**config.mk**
```make
export PLATFORM = ihp-sg13g2
export DESIGN_NAME = fcore_result_collector
export DESIGN_NICKNAME = d
export VERILOG_FILES = /design/src/rtl/fcore_isa_pkg.sv /design/src/rtl/fcore_result_collector_fifo.sv /design/src/rtl/fcore_result_collector.sv
export SDC_FILE = /design/constraint.sdc
export NUM_CORES = 1
export LEC_CHECK = 0
export BUFFER_PORTS_ARGS = -buffer_cell sg13g2_buf_2
export CORE_ASPECT_RATIO = 1.5
export CORE_MARGIN = 22
export CORE_UTILIZATION = 59
export CTS_CLUSTER_DIAMETER = 40
export DETAILED_ROUTE_END_ITERATION = 8
export PLACE_DENSITY_LB_ADDON = 0.15
export SYNTH_ARGS = -nofsm -noshare
export SYNTH_HDL_FRONTEND = slang
export SYNTH_SLANG_ARGS = --single-unit
```
**constraint.sdc**
```tcl
create_clock -name clock_i -period 1.9 [get_ports clock_i]
set_input_delay 0.38 -clock clock_i [delete_from_list [all_inputs] [get_ports clock_i]]
set_output_delay 0.38 -clock clock_i [all_outputs]
set_load 0.02 [all_outputs]
```
**src/rtl/fcore_isa_pkg.sv**
```systemverilog
// Shared fCore constants and the result entry carried from execution units to the register file.
package fcore_isa;
    localparam int DATA_W = 32;
    localparam int ADDR_W = 8;

    typedef struct packed {
        logic [DATA_W-1:0] data;
        logic [ADDR_W-1:0] addr;
    } result_entry_t;
endpackage

```
**src/rtl/fcore_result_collector_fifo.sv**
```systemverilog
// Per-source result FIFO: accepts a push while full only if the head is popped in the same cycle.
module fcore_result_fifo #(
    parameter int W     = 40,
    parameter int DEPTH = 4
) (
    input  logic         clk_i,
    input  logic         rst_ni,
    input  logic         push_i,
    input  logic [W-1:0] din_i,
    input  logic         pop_i,
    output logic [W-1:0] dout_o,
    output logic         full_o,
    output logic         empty_o,
    output logic         drop_o
);
    localparam int PW = $clog2(DEPTH);

    logic [W-1:0] mem_q [DEPTH];
    logic [PW:0]  wr_q, wr_d, rd_q, rd_d;
    logic         push_ok;

    // Pointers carry one extra wrap bit so full and empty are distinguishable.
    assign empty_o = (wr_q == rd_q);
    assign full_o  = (wr_q[PW] != rd_q[PW]) && (wr_q[PW-1:0] == rd_q[PW-1:0]);
    assign push_ok = push_i && (!full_o || pop_i);
    assign drop_o  = push_i && full_o && !pop_i;
    assign dout_o  = mem_q[rd_q[PW-1:0]];

    always_comb begin
        wr_d = push_ok ? wr_q + 1'b1 : wr_q;
        rd_d = (pop_i && !empty_o) ? rd_q + 1'b1 : rd_q;
    end

    always_ff @(posedge clk_i or negedge rst_ni) begin
        if (!rst_ni) begin
            wr_q <= '0;
            rd_q <= '0;
        end else begin
            wr_q <= wr_d;
            rd_q <= rd_d;
        end
    end

    always_ff @(posedge clk_i) begin
        if (push_ok) mem_q[wr_q[PW-1:0]] <= din_i;
    end
endmodule

```
**src/rtl/fcore_result_collector.sv**
```systemverilog
// Merges execution-unit result streams through per-source FIFOs into one registered writeback port.
module fcore_result_collector
    import fcore_isa::*;
#(
    parameter int N_SOURCES  = 3,
    parameter int DATA_WIDTH = DATA_W,
    parameter int ADDR_WIDTH = ADDR_W,
    parameter int FIFO_DEPTH = 4
) (
    input  logic                                  clock_i,
    input  logic                                  reset_ni,
    input  logic [N_SOURCES-1:0]                  results_in_valid_i,
    output logic [N_SOURCES-1:0]                  results_in_ready_o,
    input  logic [N_SOURCES-1:0][DATA_WIDTH-1:0]  results_in_data_i,
    input  logic [N_SOURCES-1:0][ADDR_WIDTH-1:0]  results_in_user_i,
    output logic                                  writeback_valid_o,
    input  logic                                  writeback_ready_i,
    output logic [DATA_WIDTH-1:0]                 writeback_data_o,
    output logic [ADDR_WIDTH-1:0]                 writeback_user_o,
    output logic [N_SOURCES-1:0]                  overflow_o,
    output logic                                  busy_o
);
    localparam int RR_W = (N_SOURCES > 1) ? $clog2(N_SOURCES) : 1;
    localparam int EW   = DATA_WIDTH + ADDR_WIDTH;

    typedef struct packed {
        logic [DATA_WIDTH-1:0] data;
        logic [ADDR_WIDTH-1:0] addr;
    } entry_t;

    entry_t [N_SOURCES-1:0] din, head;
    logic   [N_SOURCES-1:0] empty, full, drop, pop;

    logic                  valid_q, valid_d;
    logic [DATA_WIDTH-1:0] data_q, data_d;
    logic [ADDR_WIDTH-1:0] user_q, user_d;
    logic [RR_W-1:0]       rr_q, rr_d, gnt_idx;
    logic [N_SOURCES-1:0]  ovf_q;
    logic                  gnt_vld, load_en;
    int                    idx;

    for (genvar g = 0; g < N_SOURCES; g++) begin : g_src
        assign din[g] = '{data: results_in_data_i[g], addr: results_in_user_i[g]};

        fcore_result_fifo #(.W(EW), .DEPTH(FIFO_DEPTH)) u_fifo (
            .clk_i   (clock_i),
            .rst_ni  (reset_ni),
            .push_i  (results_in_valid_i[g]),
            .din_i   (din[g]),
            .pop_i   (pop[g]),
            .dout_o  (head[g]),
            .full_o  (full[g]),
            .empty_o (empty[g]),
            .drop_o  (drop[g])
        );
    end

    assign load_en = !valid_q || writeback_ready_i;

    // Round-robin search starting at rr_q, first non-empty source wins.
    always_comb begin
        gnt_vld = 1'b0;
        gnt_idx = '0;
        idx     = 0;
        for (int i = 0; i < N_SOURCES; i++) begin
            idx = int'(rr_q) + i;
            if (idx >= N_SOURCES) idx = idx - N_SOURCES;
            if (!gnt_vld && !empty[idx]) begin
                gnt_vld = 1'b1;
                gnt_idx = RR_W'(idx);
            end
        end
    end

    always_comb begin
        valid_d = valid_q;
        data_d  = data_q;
        user_d  = user_q;
        rr_d    = rr_q;
        pop     = '0;
        if (load_en) begin
            if (gnt_vld) begin
                pop[gnt_idx] = 1'b1;
                valid_d      = 1'b1;
                data_d       = head[gnt_idx].data;
                user_d       = head[gnt_idx].addr;
                rr_d         = (gnt_idx == RR_W'(N_SOURCES - 1)) ? '0 : gnt_idx + 1'b1;
            end else begin
                valid_d = 1'b0;
                data_d  = '0;
                user_d  = '0;
            end
        end
    end

    always_ff @(posedge clock_i or negedge reset_ni) begin
        if (!reset_ni) begin
            valid_q <= 1'b0;
            data_q  <= '0;
            user_q  <= '0;
            rr_q    <= '0;
            ovf_q   <= '0;
        end else begin
            valid_q <= valid_d;
            data_q  <= data_d;
            user_q  <= user_d;
            rr_q    <= rr_d;
            ovf_q   <= ovf_q | drop;
        end
    end

    assign results_in_ready_o = ~full;
    assign writeback_valid_o  = valid_q;
    assign writeback_data_o   = data_q;
    assign writeback_user_o   = user_q;
    assign overflow_o         = ovf_q;
    assign busy_o             = (|(~empty)) || valid_q;
endmodule

```
==> results.cfg, run 1 <==
[final_layout]
syn_to_final_growth_pct = 24.0
nNetsFinal = 2446
fin_area_um2 = 55000
layout-drive-gt1-share_pct = 16.7
antenna_cells = 0

[clock_network]
cts_buffers = 98
cts_htree_levels = 4
cts_sinks = 544
cts_root_buffer = buf_16
clk_latency_ns = 0.33
clk_pin_slew_ns = 0.02
cts_tree = built
cts_buffer_depth = 3

[die]
start_util_pct = 59.6
nWellTaps = 0
core_um2 = 74400
die_h_um = 380
dieArea_um2 = 102000
rows = 88
ios = 174
die_w_um = 268

[setup_path]
end_kind = flop
critPathMaxStageDelay_ns = 0.27
worstPathArrival_ns = 2.06
critPathRequiredTime_ns = 2.11
crit_fanout = 8
path_delay_family = buffers and inverters
critPathKind = reg2reg
crit_buf_inv = 3
crit_top_cell = buf_4
crit_chain = xnor2_1, nand3_1, o21ai_1, buf_1, a21oi_2, nor3_1, buf_4, buf_4, mux2_1
worst_path_max_delay_cell = dfrbpq_1
crit_path_start_kind = flop

[routing]
wire_per_inst_um = 33.5
first_pass_iters = 4
drt_iter0_drc = 550
drc = 0
vias = 13900
viasPerCell = 5.85
routed_wirelength_mm = 79.4
drtAntennaViolNets = 0

[synthesis]
ys_warn_count = 1
yosysMostFrequentCell = dfrbpq_1
synth-seq-cells = 544
synth_area_leader_cell = dfrbpq_1
avgSynthCellArea_um2 = 29.4
yosys.cell_types.count = 32
synth_area_um2 = 44300
netlist_instances = 1507
synth.area.top_cells = dfrbpq_1, mux2_1, mux4_1
synth_seq_area_share_pct = 60.1
ys_top_cells_by_count = dfrbpq_1, mux2_1, mux4_1, a22oi_1, nand2_1
synthFlopType = dfrbpq_1
yosysTopAreaCellShare_pct = 60.1

[sta]
final-hold-violation-count = 0
worstMarginPinSlew_ns = 0.454
relSlewSlack_pct = 81.9
fin_worst_skew_ns = 0.00845
fanout_violations = 1
setup_viol = 0
timing.final.crit_period_ns = 1.86
timing.fmax_mhz = 539
period_share_pct = 97.7
slew_violations = 0
whs_ns = 0.264

[global_routing]
top_usage_layer = Metal2
overflow = 0
grt_max_degree = 17
use_metal2_pct = 25.5
use_metal3_pct = 16.3
grt_pass1_vias = 15700
antenna_found_initial = 0
grt_pass1_wl_mm = 120
metal4_usage_pct = 0.0427
grtUsageTotal_pct = 10.2

[place]
placed_area_um2 = 49200
port_buffers = 173
gp_congestion = 0.522
dpl.hpwl_mm = 60.4

[power]
peakVddDrop_v = 0.0115
pwr_density_cell_nw_per_um2 = 966
p_leak_nw = 1700
p_total_mw = 53.1

[job]
cap_violations = 0

[run_status]
violations = fanout limit
status = complete, but fails checks

[min_path]
min_path_type = in2reg
[cells in the final DEF, fill, tap and decap left out]
cell,n
buf_16,119
nor2b_1,4
nor3_2,4
and3_1,3
and2_1,2
buf_4,27
nand3b_1,4
nand2_1,50
inv_2,9
nor2_2,1
inv_4,4
nand2b_1,4
mux4_1,120
nor4_2,1
buf_8,18
buf_1,111
a221oi_1,1
a22oi_1,82
buf_2,210
nor3_1,6
a21o_1,8
tiehi,480
nand3_1,6
o21ai_1,9
mux2_1,480
nand4_1,4
or2_1,1
a21oi_1,1
dfrbpq_1,544
inv_1,21
xor2_1,11
a21oi_2,2
xnor2_1,19
nor2b_2,1
nor2_1,5
[power breakdown]
group | internal [mW] | switching [mW]
clock | 9.40 | 3.97
combinational | 8.35 | 5.64
sequential | 23.6 | 2.15
[flip-flops by register name, summed over array words and instances, names as in the netlist]
register,flops
overflow_o,3
writeback_valid_o,1
writeback_user_o,8
g_src.u_fifo.rd_q,9
g_src.u_fifo.wr_q,9
g_src.u_fifo.mem_q,480
rr_q,2
writeback_data_o,32
[cells by family (layout without fill, tap and decap cells)]
kind of cell              Yosys count  count (layout)  share of synthesized area (%)
xor gates and xnor gates           30              30                          0.982
AOI/OAI and AO/OA                 103             103                           2.54
DFF                               544             544                           60.1
muxes                             600             600                           30.0
buffers and inverters             133             519                           4.50
other                               1             480                         0.0164
and+or+nand+nor                    96              96                           1.91
[stage by stage]
stage                     util (%)  setup WS [ns]  instances  TNS (ns)
after floorplan                  -          0.364       1986         0
after global placement        66.1        -0.0103       2216   -0.0103
after detailed placement      66.1         0.0178       2216         0
after CTS                     73.8         0.0199       2368         0
after global routing          73.9        -0.0643       2372     -2.57
final                         73.9         0.0434       2372         0
[routing by layer]
metal	vias to the layer above	wire [um]
Metal2	6381	42700
Metal4	0	670
Metal3	101	36000
Metal1	7397	-
Metal5	-	0
[final timing paths]
kind	from	to	slack (ns)	cells after the start
setup / recovery	g_src[1].u_fifo.rd_q[0]	g_src[0].u_fifo.mem_q[1][36]	0.04	9
hold / removal	results_in_data_i[56]	g_src[1].u_fifo.mem_q[3][32]	0.26	2
setup reg to reg	g_src[1].u_fifo.rd_q[0]	g_src[0].u_fifo.mem_q[1][36]	0.04	9
hold reg to reg	g_src[0].u_fifo.rd_q[2]	g_src[0].u_fifo.rd_q[2]	0.28	1
max in group asynchronous	reset_ni	g_src[2].u_fifo.rd_q[0]	1.10	3
min in group asynchronous	reset_ni	writeback_data_o[9]	0.33	1
[layout make-up]
type | instances | area, um2
tie cells | 480 | 3480
clock buffers | 126 | 5560
repair buffers | 359 | 3360
clock inverters | 26 | 180
multi-input cells | 829 | 15700
fillers | 2808 | 19400
flip-flops and latches | 544 | 26600
inverters | 8 | 43.5
[what timing repair did]
action	in CTS	in global routing
setup endpoints to repair	1	106
pin swaps	0	5
cloned	0	0
resized for setup	1	3
setup buffers	0	4
hold buffers	0	0
No activity file was read; power rests on OpenSTA's default activity.
==> run 2: changes to the inputs <==
--- a/config.mk
+++ b/config.mk
@@ -5,10 +5,13 @@
 export SDC_FILE = /design/constraint.sdc
 export NUM_CORES = 1
 export LEC_CHECK = 0
+export ABC_AREA = 1
 export BUFFER_PORTS_ARGS = -buffer_cell sg13g2_buf_2
+export CELL_PAD_IN_SITES_DETAIL_PLACEMENT = 1
+export CELL_PAD_IN_SITES_GLOBAL_PLACEMENT = 1
 export CORE_ASPECT_RATIO = 1.5
 export CORE_MARGIN = 22
-export CORE_UTILIZATION = 59
+export CORE_UTILIZATION = 49
 export CTS_CLUSTER_DIAMETER = 40
 export DETAILED_ROUTE_END_ITERATION = 8
 export PLACE_DENSITY_LB_ADDON = 0.15
==> run 2 against run 1 <==
The flow finishes with violations (fanout limit, setup timing). Core utilization shrank 6.2 points. Design area up 20%. Sequential power fell by 2%. Critical path depth grew 8. Total power is 15% higher. Clock power grew 6%. Final cell count grew 70%. Via count increased by 83%. Fmax decreased by 12%. Largest cell class unchanged.
==> results.cfg, run 2 <==
[final_layout]
largest_reg_flops = 480
post-route-util_pct = 67.7
antenna_cells = 0
final_common_cell = nand2_1
final_cell_mix = nand2_1, dfrbpq_1, o21ai_1
syn_to_final_growth_pct = 37.7
finalNonFillerCells = 4041
layout-drive-gt1-share_pct = 22.9
fin_area_um2 = 65900
nNetsFinal = 4100

[setup_path]
end_kind = flop
worstPathArrival_ns = 2.31
worst_path_max_delay_cell = dfrbpq_1
path_depth = 17
ff2ff_setup_slack_ns = -0.22
crit_chain = xor2_1, nor2_2, nand3_1, nand3_1, nand2_2, buf_1, nor3_2, nor2_2, inv_4, nand2_2, nand2_2, nand3_1, buf_4, buf_8, buf_4, buf_8, o21ai_1
crit_buf_inv = 6
crit_fanout = 8
reg2reg_depth = 17
path_delay_family = simple AND/OR/NAND/NOR gates
critPathKind = reg2reg
critPathMaxStageDelay_ns = 0.22
critPathRequiredTime_ns = 2.09
crit_path_start_kind = flop

[synthesis]
ys_warn_count = 1
synth.area.top_cells = dfrbpq_1, nand2_1, o21ai_1
yosys.cell_types.count = 28
yosysTopAreaCellShare_pct = 55.7
netlist_instances = 2916
synth-seq-cells = 544
synthFlopType = dfrbpq_1
yosysMostFrequentCell = nand2_1
avgSynthCellArea_um2 = 16.4
ys_top_cells_by_count = nand2_1, dfrbpq_1, o21ai_1, inv_1, nand4_1
synth_area_leader_cell = dfrbpq_1
synth_area_um2 = 47800
synth_seq_area_share_pct = 55.7

[power]
pwr-share-comb_pct = 35.7
p_total_mw = 61.1
pwr_density_cell_nw_per_um2 = 927
swShare_pct = 30.8
p_int_mw = 42.3
p_leak_nw = 2060
net-switching-power_mw = 18.8
seqPwrFrac_pct = 41.2
peakVddDrop_v = 0.0238
clockPowerShare_pct = 23.2

[job]
cap_violations = 0

[routing]
vias = 25400
wire_per_inst_um = 34.0
viasPerCell = 6.29
drtAntennaViolNets = 0
first_pass_iters = 5
drt_iter0_drc = 1580
drc = 0
routed_wirelength_mm = 138

[clock_network]
cts_buffer_depth = 3
cts_htree_levels = 4
cts_root_buffer = buf_16
cts_sinks = 544
cts_buffers = 109
clk_latency_ns = 0.35
clk_pin_slew_ns = 0.03
cts_hold_buffers = 0
cts_tree = built

[place]
port_buffers = 173
pre_cts_slack_ns = -0.227
place_inst = 3753
dpl.hpwl_mm = 89.6
gp_congestion = 0.506
placed_area_um2 = 54400

[min_path]
min_path_type = in2reg
min_path_cells = 3

[sta]
fanout_violations = 1
timing.final.crit_period_ns = 2.12
relSlewSlack_pct = 86.2
fin_worst_skew_ns = 0.0190
timing.fmax_mhz = 472
slew_violations = 0
rsz0062_at_grt = yes
worstMarginPinSlew_ns = 0.347
setup_ws_ns = -0.220
period_share_pct = 112
setup_viol = 506
final-hold-violation-count = 0

[global_routing]
antenna_found_initial = 0
overflow = 0
grt_max_degree = 17
grt_pass1_vias = 24500
grt_pass1_wl_mm = 179
grtUsageTotal_pct = 11.9

[die]
die_w_um = 299
rows = 101
core_um2 = 97300
ios = 174
nWellTaps = 0
die_h_um = 427
start_util_pct = 49.2
dieArea_um2 = 128000

[run_status]
violations = fanout limit, setup timing
status = complete, but fails checks
==> run 2: changes by cell type after synthesis, moves of 84 or more <==
cell and delta:
o21ai_1 +489, a21oi_1 +105, buf_1 +86, nand2_2 +88, inv_1 +172, mux2_1 -480
nand2_1 +666, nand4_1 +156, nand2b_1 +84, mux4_1 -120
==> run 2: through the flow <==
stage / setup TNS [ns] / hold slack (ns)
6_report: -47.58 / 0.208
5_1_grt: -103.24 / 0.137
4_1_cts: -0.0330 / 0.147
3_5_place_dp: -17.11 / 0.279
3_3_place_gp: -1.51 / 0.276
2_1_floorplan: 0 / 0.265
==> run 2: worst paths after layout <==
check | start | to
setup / recovery | g_src[1].u_fifo.wr_q[1] | g_src[1].u_fifo.mem_q[2][32]
hold / removal | results_in_data_i[95] | g_src[2].u_fifo.mem_q[3][39]
setup reg to reg | g_src[1].u_fifo.wr_q[1] | g_src[1].u_fifo.mem_q[2][32]
hold reg to reg | g_src[2].u_fifo.mem_q[1][5] | g_src[2].u_fifo.mem_q[1][5]
max in group asynchronous | reset_ni | overflow_o[0]
min in group asynchronous | reset_ni | writeback_data_o[5]
==> run 2: worst reg2reg max path, delay by kind of cell, from the launching register on <==
kind | cells | stage delay, ns
and+or+nand+nor | 9 | 0.96
xor gates and xnor gates | 1 | 0.13
AOI/OAI and AO/OA | 1 | 0.13
DFF | 1 | 0.22
buffers and inverters | 6 | 0.54
==> run 2: timing repair <==
| item | in CTS | in global routing |
|---|---|---|
| pin swaps | 11 | 100 |
| gates resized for setup | 48 | 554 |
| setup buffers | 21 | 98 |
| setup endpoints to repair | 424 | 507 |
==> run 2: area by class of cell <==
class / count / area [um2]
clock inverter: 45 / 352
tie: 480 / 3480
sequential: 544 / 26700
clock buffer: 133 / 5710
multi-input combinational: 1934 / 18000
timing repair buffer: 720 / 10600
inverter: 185 / 1050
fill: 5958 / 31400
==> run 2: power by group through the flow <==
stage | Combinational, mW | Clock [mW] | Sequential (mW)
after global placement | 15.3 | 0 | 24.7
after detailed placement | 16.0 | 0 | 24.9
after CTS | 16.6 | 14.0 | 24.9
after floorplan | 10.3 | 0 | 24.4
final | 21.8 | 14.2 | 25.1
after global routing | 23.5 | 14.6 | 25.5
==> run 2: cells by family (layout without fill, tap and decap cells) <==
logic type | Yosys count | in the layout | share of synthesized area (%)
flops | 544 | 544 | 55.7
other cells | 1 | 480 | 0.0152
compound gates | 724 | 724 | 14.8
buf+inv | 437 | 1083 | 7.89
simple gates | 1185 | 1185 | 20.8
xor+xnor | 25 | 25 | 0.759
==> run 2: layer usage <==
| layer | vias up | global-route usage, % | wire, um |
|---|---|---|---|
| Metal1 | 12000 | - | - |
| Metal2 | 12500 | 31.7 | 78400 |
| Metal3 | 926 | 17.2 | 52200 |
| Metal4 | 9 | 0.0866 | 6930 |
| Metal5 | - | 0 | 32 |
==> run 3: changes to the inputs <==
--- a/config.mk
+++ b/config.mk
@@ -6,14 +6,14 @@
 export NUM_CORES = 1
 export LEC_CHECK = 0
 export ABC_AREA = 1
-export BUFFER_PORTS_ARGS = -buffer_cell sg13g2_buf_2
 export CELL_PAD_IN_SITES_DETAIL_PLACEMENT = 1
 export CELL_PAD_IN_SITES_GLOBAL_PLACEMENT = 1
 export CORE_ASPECT_RATIO = 1.5
 export CORE_MARGIN = 22
-export CORE_UTILIZATION = 49
+export CORE_UTILIZATION = 50
 export CTS_CLUSTER_DIAMETER = 40
 export DETAILED_ROUTE_END_ITERATION = 8
+export DONT_BUFFER_PORTS = 1
 export PLACE_DENSITY_LB_ADDON = 0.15
 export SYNTH_ARGS = -nofsm -noshare
 export SYNTH_HDL_FRONTEND = slang
==> run 3 against run 2 <==
The flow still finishes with violations (fanout limit, setup timing). Clock power about the same. Via count down 2.1%. Worst hold slack lost 0.069 ns.
==> results.cfg, run 3 (synthesis gave the netlist of run 2 again) <==
[final_layout]
finalNonFillerCells = 3837
nNetsFinal = 3898
antenna_cells = 0
final_cell_mix = dfrbpq_1, nand2_1, o21ai_1
syn_to_final_growth_pct = 36.3
fillers = 5722
layout-drive-gt1-share_pct = 20.1
fin_area_um2 = 65200
final_common_cell = dfrbpq_1
largest_reg_flops = 480
post-route-util_pct = 68.4

[place]
dpl.hpwl_mm = 86.0
gp_congestion = 0.518
placed_area_um2 = 52800
place_inst = 3562
pre_cts_slack_ns = -0.274
port_buffers = 0

[sta]
final-hold-violation-count = 0
timing.fmax_mhz = 455
setup_viol = 518
period_share_pct = 116
relSlewSlack_pct = 82.8
rsz0062_at_grt = yes
timing.final.crit_period_ns = 2.20
whs_ns = 0.140
fin_worst_skew_ns = 0.0106
slew_violations = 0
setup_ws_ns = -0.299
fanout_violations = 1
worstMarginPinSlew_ns = 0.430
tns_ns = -79.21

[power]
peakVddDrop_v = 0.0196
p_int_mw = 42.9
p_total_mw = 61.8
clockPowerShare_pct = 23.0
pwr_density_cell_nw_per_um2 = 948
seqPwrFrac_pct = 41.1
p_leak_nw = 2010
net-switching-power_mw = 18.9
swShare_pct = 30.6
pwr-share-comb_pct = 35.9

[routing]
wl_metal4_mm = 7.83
vias = 24900
wl_metal2_mm = 76.7
first_pass_iters = 5
wire_per_inst_um = 35.7
drt_iter0_drc = 1816
routed_wirelength_mm = 137
drc = 0
viasPerCell = 6.49
drtAntennaViolNets = 0
metal3_length_mm = 52.6

[die]
rows = 100
dieArea_um2 = 125000
die_w_um = 297
core_um2 = 95300
start_util_pct = 50.2
ios = 174
nWellTaps = 0
die_h_um = 423

[setup_path]
critPathKind = reg2reg
end_kind = flop
critPathRequiredTime_ns = 2.10
crit_path_start_kind = flop
worstPathArrival_ns = 2.40
crit_fanout = 8

[global_routing]
grt_pass1_wl_mm = 187
antenna_found_initial = 0
grt_pass1_vias = 24300
grt_max_degree = 167
overflow = 0
grtUsageTotal_pct = 12.9

[clock_network]
cts_htree_levels = 4
cts_tree = built
cts_sinks = 544
cts_root_buffer = buf_16
clk_latency_ns = 0.34
cts_hold_buffers = 0
cts_buffers = 111
cts_buffer_depth = 3
clk_pin_slew_ns = 0.02

[min_path]
min_path_type = in2reg

[job]
cap_violations = 0

[run_status]
violations = fanout limit, setup timing
status = complete, but fails checks
[run 3: worst paths after layout]
kind | startpoint | to | slack (ns) | cells after the start
min in group asynchronous | reset_ni | writeback_user_o[4] | 0.18 | 0
min | results_in_data_i[68] | g_src[2].u_fifo.mem_q[3][12] | 0.14 | 2
max in group asynchronous | reset_ni | writeback_data_o[23] | 1.62 | 0
max reg2reg | rr_q[0] | g_src[1].u_fifo.mem_q[1][23] | -0.30 | 20
max | rr_q[0] | g_src[1].u_fifo.mem_q[1][23] | -0.30 | 20
min reg2reg | g_src[1].u_fifo.mem_q[1][38] | g_src[1].u_fifo.mem_q[1][38] | 0.28 | 2
[run 3: power by group through the flow]
stage | Clock (mW) | Combinational, mW | Sequential [mW]
6_report | 14.2 | 22.2 | 25.4
5_1_grt | 14.7 | 23.9 | 25.7
4_1_cts | 14.1 | 19.0 | 25.2
3_5_place_dp | 0 | 15.5 | 25.1
3_3_place_gp | 0 | 14.8 | 25.0
2_1_floorplan | 0 | 10.3 | 24.4
[run 3: routing by layer]
metal   up-vias  share of wire [%]  track usage, %
Metal1    11600                  -               -
Metal2    12200                 56            34.7
Metal3     1045                 38            18.1
Metal4        7                5.7           0.498
Metal5        -              0.066               0
[run 3: critical path, stage by stage (launching register included)]
cell and delay, ns:
dfrbpq_1 0.22, inv_2 0.06, nor2_2 0.12, nor2_2 0.08, buf_1 0.08, nand2_1 0.07, nor2b_2 0.13, nand3_1 0.13
nand2_2 0.08, nor2_2 0.07, buf_2 0.10, buf_8 0.08, inv_8 0.02, nand2_2 0.05, nand2_2 0.07, buf_2 0.09
nand3_1 0.16, buf_4 0.16, buf_16 0.10, buf_1 0.09, o21ai_1 0.11
[run 3: cell type report]
type | instances | area (um2) | area share [%]
flip-flops and latches | 544 | 26700 | 40.9
multi-input cells | 1934 | 18100 | 27.8
inverters | 185 | 1060 | 1.63
repair buffers | 516 | 9760 | 15.0
clock inverters | 42 | 328 | 0.504
clock buffers | 136 | 5780 | 8.86
tie cells | 480 | 3480 | 5.34
[run 3: repair_timing]
action,in CTS,in global routing
endpoints found under the hold margin,0,0
pin swaps,95,67
gates resized for setup,401,289
endpoints found under the setup margin,487,529
gates cloned,0,0
setup buffers,79,37
